<file path="src/rtl/lj_pair_arbiter.sv">
// lj_pair_arbiter: round-robin arbiter that feeds NUM_REQ pair-filter requesters
// into one shared LJ evaluator. It screens r2 against the table range, tracks
// tags through a shadow pipeline, and buffers tagged forces in a FWFT FIFO.
// Credits cover every issued-but-not-popped pair, so the FIFO never overflows.
// Ports:
//   clk, rst                      clock, synchronous active-low reset
//   req_valid/req_ready           per-requester pair handshake (ready one-hot)
//   req_r2/req_d/req_ref_id/nb_id requester pair operands and particle IDs
//   eval_r2_valid/eval_r2/eval_d  issue to evaluator
//   eval_force/eval_force_valid   evaluator result
//   out_valid/out_ready/out_*     tagged force result toward accumulators
//   drop_cnt, tag_err, idle       status

package md_pkg;
   localparam int unsigned DATA_WIDTH  = 32;
   localparam int unsigned SEGMENT_NUM = 9;

   typedef struct packed {
      logic [DATA_WIDTH-1:0] z;
      logic [DATA_WIDTH-1:0] y;
      logic [DATA_WIDTH-1:0] x;
   } data_tuple_t;
endpackage

module lj_pair_arbiter
   import md_pkg::*;
#(
   parameter int unsigned NUM_REQ    = 4,
   parameter int unsigned LATENCY    = 14,
   parameter int unsigned FIFO_DEPTH = 16,
   parameter int unsigned ID_WIDTH   = 8,
   parameter int unsigned EXP_OFFSET = 118
) (
   input  logic                                 clk,
   input  logic                                 rst,
   input  logic [NUM_REQ-1:0]                   req_valid,
   output logic [NUM_REQ-1:0]                   req_ready,
   input  logic [NUM_REQ-1:0][DATA_WIDTH-1:0]   req_r2,
   input  data_tuple_t [NUM_REQ-1:0]            req_d,
   input  logic [NUM_REQ-1:0][ID_WIDTH-1:0]     req_ref_id,
   input  logic [NUM_REQ-1:0][ID_WIDTH-1:0]     req_nb_id,
   output logic                                 eval_r2_valid,
   output logic [DATA_WIDTH-1:0]                eval_r2,
   output data_tuple_t                          eval_d,
   input  data_tuple_t                          eval_force,
   input  logic                                 eval_force_valid,
   output logic                                 out_valid,
   input  logic                                 out_ready,
   output data_tuple_t                          out_force,
   output logic [$clog2(NUM_REQ)-1:0]           out_req_idx,
   output logic [ID_WIDTH-1:0]                  out_ref_id,
   output logic [ID_WIDTH-1:0]                  out_nb_id,
   output logic [15:0]                          drop_cnt,
   output logic                                 tag_err,
   output logic                                 idle
);

   localparam int unsigned IDX_W   = $clog2(NUM_REQ);
   localparam int unsigned TAG_W   = IDX_W + 2 * ID_WIDTH;
   localparam int unsigned FIFO_AW = $clog2(FIFO_DEPTH);
   localparam int unsigned CNT_W   = $clog2(FIFO_DEPTH + 1);
   localparam int unsigned ENT_W   = $bits(data_tuple_t) + TAG_W;

   logic [IDX_W-1:0]      r_rr_ptr;
   logic                  r_iss_vld;
   logic [DATA_WIDTH-1:0] r_eval_r2;
   data_tuple_t           r_eval_d;
   logic [TAG_W-1:0]      r_iss_tag;
   logic [LATENCY-1:0]    r_sh_vld;
   logic [TAG_W-1:0]      r_sh_tag [LATENCY];
   logic [CNT_W-1:0]      r_inflight;
   logic [CNT_W-1:0]      r_fifo_cnt;
   logic [FIFO_AW-1:0]    r_wr_ptr;
   logic [FIFO_AW-1:0]    r_rd_ptr;
   logic [ENT_W-1:0]      r_mem [FIFO_DEPTH];
   logic [15:0]           r_drop_cnt;
   logic                  r_tag_err;

   logic                  w_credit_ok;
   logic                  w_grant_vld;
   logic [IDX_W-1:0]      w_grant_idx;
   logic [IDX_W-1:0]      w_cand;
   logic [7:0]            w_exp_rel;
   logic                  w_in_range;
   logic                  w_issue;
   logic                  w_drop;
   logic                  w_tail_vld;
   logic                  w_empty;
   logic                  w_full;
   logic                  w_push;
   logic                  w_pop;

   // Credit covers the issue register, shadow pipeline and FIFO contents.
   assign w_credit_ok = ((CNT_W+1)'(r_inflight) + (CNT_W+1)'(r_fifo_cnt)) < (CNT_W+1)'(FIFO_DEPTH);

   // Round-robin search starting at r_rr_ptr; grants are suppressed in reset.
   always_comb begin
      w_grant_vld = 1'b0;
      w_grant_idx = '0;
      w_cand      = '0;
      for (int unsigned i = 0; i < NUM_REQ; i++) begin
         w_cand = r_rr_ptr + IDX_W'(i);
         if (!w_grant_vld && req_valid[w_cand]) begin
            w_grant_vld = 1'b1;
            w_grant_idx = w_cand;
         end
      end
      w_grant_vld = w_grant_vld & w_credit_ok & rst;
   end

   assign req_ready = w_grant_vld ? (NUM_REQ'(1) << w_grant_idx) : '0;

   // Exponent relative to segment 0, wrapping mod 256; sign bit ignored.
   assign w_exp_rel  = req_r2[w_grant_idx][30:23] - 8'(EXP_OFFSET);
   assign w_in_range = 32'(w_exp_rel) < SEGMENT_NUM;
   assign w_issue    = w_grant_vld & w_in_range;
   assign w_drop     = w_grant_vld & ~w_in_range;

   // Pointer, issue register and status counters.
   always_ff @(posedge clk) begin
      if (!rst) begin
         r_rr_ptr   <= '0;
         r_iss_vld  <= 1'b0;
         r_eval_r2  <= '0;
         r_eval_d   <= '0;
         r_iss_tag  <= '0;
         r_drop_cnt <= '0;
         r_tag_err  <= 1'b0;
      end else begin
         if (w_grant_vld) r_rr_ptr <= w_grant_idx + IDX_W'(1);
         r_iss_vld <= w_issue;
         if (w_issue) begin
            r_eval_r2 <= req_r2[w_grant_idx];
            r_eval_d  <= req_d[w_grant_idx];
            r_iss_tag <= {w_grant_idx, req_ref_id[w_grant_idx], req_nb_id[w_grant_idx]};
         end
         if (w_drop && r_drop_cnt != 16'hFFFF) r_drop_cnt <= r_drop_cnt + 16'd1;
         if (w_tail_vld ^ eval_force_valid) r_tag_err <= 1'b1;
      end
   end

   assign eval_r2_valid = r_iss_vld;
   assign eval_r2       = r_eval_r2;
   assign eval_d        = r_eval_d;
   assign drop_cnt      = r_drop_cnt;
   assign tag_err       = r_tag_err;

   // Shadow pipeline fed from the issue register so its tail lines up with
   // eval_force_valid LATENCY cycles after eval_r2_valid.
   always_ff @(posedge clk) begin
      if (!rst) begin
         r_sh_vld <= '0;
         for (int unsigned k = 0; k < LATENCY; k++) r_sh_tag[k] <= '0;
      end else begin
         r_sh_vld    <= {r_sh_vld[LATENCY-2:0], r_iss_vld};
         r_sh_tag[0] <= r_iss_tag;
         for (int unsigned k = 1; k < LATENCY; k++) r_sh_tag[k] <= r_sh_tag[k-1];
      end
   end

   assign w_tail_vld = r_sh_vld[LATENCY-1];

   // FIFO control: a returning tail always releases its in-flight slot.
   assign w_empty = (r_fifo_cnt == '0);
   assign w_full  = (r_fifo_cnt == CNT_W'(FIFO_DEPTH));
   assign w_pop   = ~w_empty & out_ready;
   assign w_push  = w_tail_vld & eval_force_valid & (~w_full | w_pop);

   always_ff @(posedge clk) begin
      if (!rst) begin
         r_inflight <= '0;
         r_fifo_cnt <= '0;
         r_wr_ptr   <= '0;
         r_rd_ptr   <= '0;
      end else begin
         r_inflight <= r_inflight + CNT_W'(w_issue) - CNT_W'(w_tail_vld);
         r_fifo_cnt <= r_fifo_cnt + CNT_W'(w_push) - CNT_W'(w_pop);
         if (w_push) r_wr_ptr <= r_wr_ptr + FIFO_AW'(1);
         if (w_pop)  r_rd_ptr <= r_rd_ptr + FIFO_AW'(1);
      end
   end

   // Storage array is not reset; the read side is masked while empty.
   always_ff @(posedge clk) begin
      if (w_push) r_mem[r_wr_ptr] <= {eval_force, r_sh_tag[LATENCY-1]};
   end

   always_comb begin
      out_valid = ~w_empty;
      {out_force, out_req_idx, out_ref_id, out_nb_id} = w_empty ? ENT_W'(0) : r_mem[r_rd_ptr];
   end

   assign idle = (r_inflight == '0) & w_empty & ~r_iss_vld;

endmodule

</file>
<file path="config.mk">
export PLATFORM = ihp-sg13g2
export DESIGN_NAME = lj_pair_arbiter
export DESIGN_NICKNAME = d
export VERILOG_FILES = /design/src/rtl/lj_pair_arbiter.sv
export SDC_FILE = /design/constraint.sdc
export NUM_CORES = 2
export LEC_CHECK = 0
export BUFFER_PORTS_ARGS = -buffer_cell sg13g2_buf_2
export CORE_AREA = 18 18 671 674
export DETAILED_ROUTE_END_ITERATION = 10
export DIE_AREA = 0 0 689 692
export GPL_TIMING_DRIVEN = 0
export PLACE_DENSITY = 0.64
export SLEW_MARGIN = 10
export SYNTH_ARGS = -nofsm -noshare
export SYNTH_HDL_FRONTEND = slang
export SYNTH_SLANG_ARGS = --single-unit
</file>
<file path="constraint.sdc">
create_clock -name clk -period 2 [get_ports clk]
set_input_delay 0.3 -clock clk [delete_from_list [all_inputs] [get_ports clk]]
set_output_delay 0.3 -clock clk [all_outputs]
set_load 0.03 [all_outputs]
</file>
==> reports/metrics.cfg <==
[outcome]
status=complete, but fails checks
violations=fanout limit, setup timing

[timing]
fin_tns_setup_ns=-35.30
setup_ws_ns=-0.280
layout_min_cycle_time_ns=2.28
drv_fanout=1
hold_violations=0
fin_crit_sh_pct=114
max_freq_ghz=0.439
skew_ns=0.0172
tightest_slew_ns=0.658
grt_setup_unrepaired=yes
slew_headroom_pct=73.8
drv_slew=0
finalSetupViolCount=480

[floorplanning]
start_util_pct=44.8
n_tap_cell=0
core-area_um2=427000
num_io_pins=946
die_h_um=692
dieArea_um2=477000
die_w_um=689
rows=173

[critical_path]
critPathMaxStageDelay_ns=0.23
cp.arrival_ns=1.98
cp_slowest_cell=mux4_1
critPathMaxFanout=7
cp_common_cell=buf_16
r2r_start=r_rr_ptr[1]
cp-end-kind=output pin
cp_cell_sequence=buf_8 -> buf_16 -> buf_2 -> buf_16 -> buf_16 -> buf_16 -> buf_16 -> mux4_1 -> mux4_1 -> and2_2 -> buf_8
worstPathRequired_ns=1.70
cp-start-kind=register
path_class=reg -> out

[cells_and_area]
layout-drive-gt1-share_pct=22.4
areaGrowthSynthToFinish_pct=33.0
register_area_um2=112000
multiInputGateArea_um2=70900
n_fill_cell=19647
nNetsFinal=11603

[logic_synthesis]
ys_ff_latch=2278
synth_cells=6584
synth_top_area_cell=dfrbpq_1
ys_warn_count=2
yosys-top-cells-area=dfrbpq_1 (58%), mux2_1 (18%), mux4_1 (14%), and2_1 (1.9%), buf_1 (1.7%)
synth_top_area_share_pct=58.4
seq_area_frac_synth_pct=58.4
synth_commonest_cells=dfrbpq_1 (2278), mux2_1 (1866), mux4_1 (711)
synth.distinct_cells=41
ys_dominant_reg_cell=dfrbpq_1
avgSynthCellArea_um2=29.0
synthesis.area_um2=191000
synth.most_common_cell=dfrbpq_1

[route]
wl_per_cell_um=42.7
firstDrtPassIters=5
drcViolationCount=0
ant_nets=0
first_iter_violations=3602
finalWirelength_um=468000
num_vias=65360
viasPerCell=5.96

[clocking]
cts_buffer_depth=4
clock-root-buffer=buf_16
cts_buffers=366
cts.sinks=2278
clkTransAtPathRegs_ns=0.03
clock_latency_ns=0.48
cts_tree=done
htreeDepth=6

[place]
gp_congestion=0.737
post-dp-hpwl_um=366000
io_buffers=844

[global_routing]
grtUsageTotal_pct=12.1
antenna_found_initial=20
grt_pass1_vias=70629
globalRoutemetal3Util_pct=19.4
gr-usage-metal4_pct=1.03
grt_max_degree=17
busiest_layer=Metal2
grt_first_pass_wirelength_um=642000
grt_use_metal2_pct=28.7
grt_overflow_total=0

[pwr]
pwr_density_cell_nw_per_um2=474
ir_drop_uv=11900
power.total_mw=120
leakagePower_nw=13100

[job]
drv_cap=0

[worst_hold_path]
hp-class=in -> reg
min_from=eval_force[47]

-- routing by layer --
layer	up-vias	wire [µm]
Metal1	33056	-
Metal3	1244	204000
Metal4	26	18800
Metal2	31034	245000
Metal5	-	137
-- critical path, delay by kind of cell (launching register included) --
kind	cells	cell delay, ns
mux	2	0.43
buf+inv	8	0.76
flops	1	0.19
simple gates	1	0.13
-- path summary, 6_finish.rpt --
kind	endpoint	slack [ns]	depth (start not counted)
hold reg to reg	r_sh_tag[0][178]	0.25	1
hold / removal	r_mem[13][65]	0.13	2
setup / recovery	out_force[53]	-0.28	11
setup reg to reg	drop_cnt[3]	-0.20	17
-- per-stage QoR --
stage	hold slack (ns)	instance area (µm²)	utilization, %	instances	setup slack, ns
after detailed placement	0.251	219000	51.4	10244	-1.09
after floorplan	0.249	208000	-	8861	0.136
after global placement	0.251	215000	50.5	9705	-0.698
final	0.133	254000	59.6	10962	-0.280
after global routing	0.0180	254000	59.6	10959	-0.456
after CTS	0.000106	246000	57.8	10807	-0.355
-- registers in the layout (all words and copies together) (netlist names), named ones only --
register and cells:
r_mem 1824, r_sh_tag 252, eval_d 96, eval_r2 32, r_iss_tag 18, drop_cnt 16
r_sh_vld 14, r_fifo_cnt 5, r_inflight 5, r_rd_ptr 4, r_wr_ptr 4, r_rr_ptr 2
eval_r2_valid 1, tag_err 1
-- cell families (layout without fill, tap and decap cells) --
| logic type | Yosys count | after routing | share of synthesized area (%) |
|---|---|---|---|
| compound gates | 148 | 148 | 1.07 |
| xor+xnor | 16 | 16 | 0.122 |
| buf+inv | 771 | 2867 | 4.59 |
| flops | 2278 | 2278 | 58.4 |
| mux | 2577 | 2577 | 31.9 |
| other cells | 1 | 2283 | 0.00380 |
| simple gates | 793 | 793 | 3.92 |
-- layout make-up --
type	count	area share, %
Antenna cell	5	0.0107
Buffer	712	4.39
Clock buffer	401	7.15
Clock inverter	1	0.00285
Inverter	24	0.0635
Multi-Input combinational cell	3534	27.9
Sequential cell	2278	43.9
Tie cell	2278	6.50
Timing Repair Buffer	1729	10.1
-- where the power goes --
group,internal [mW],total [mW],switching [mW]
sequential,62.0,62.1,0.0828
clock,29.2,43.6,14.5
combinational,8.43,14.7,6.27
-- repair_timing --
action                                  in CTS  in global routing
resized for setup                         1063                720
pin swaps                                   42                106
endpoints found under the setup margin    1826               1659
hold buffers                               100                  2
setup buffers                               65                191
hold endpoints to repair                   530                  6
-- cells in the final DEF (no fill, tap or decap), types with 6 or more instances in the layout --
cell	netlist	layout
nand2_1	22	18
dlygate4sd3_1	0	102
nand4_1	9	9
buf_2	96	933
buf_16	31	647
buf_8	78	357
dfrbpq_1	2278	2270
nor2_1	44	41
nor3_2	7	12
nand3_1	14	14
and4_1	7	7
inv_1	22	21
and2_1	404	355
o21ai_1	9	9
nand2_2	126	130
mux2_1	1866	1866
a21oi_2	125	125
buf_1	460	624
xor2_1	6	6
dfrbpq_2	0	8
tiehi	1	2278
buf_4	82	179
a21oi_1	9	9
mux4_1	711	711
nand2b_1	128	127
and2_2	0	49
xnor2_1	10	10
Note: power is estimated with default switching activity, not from simulation.
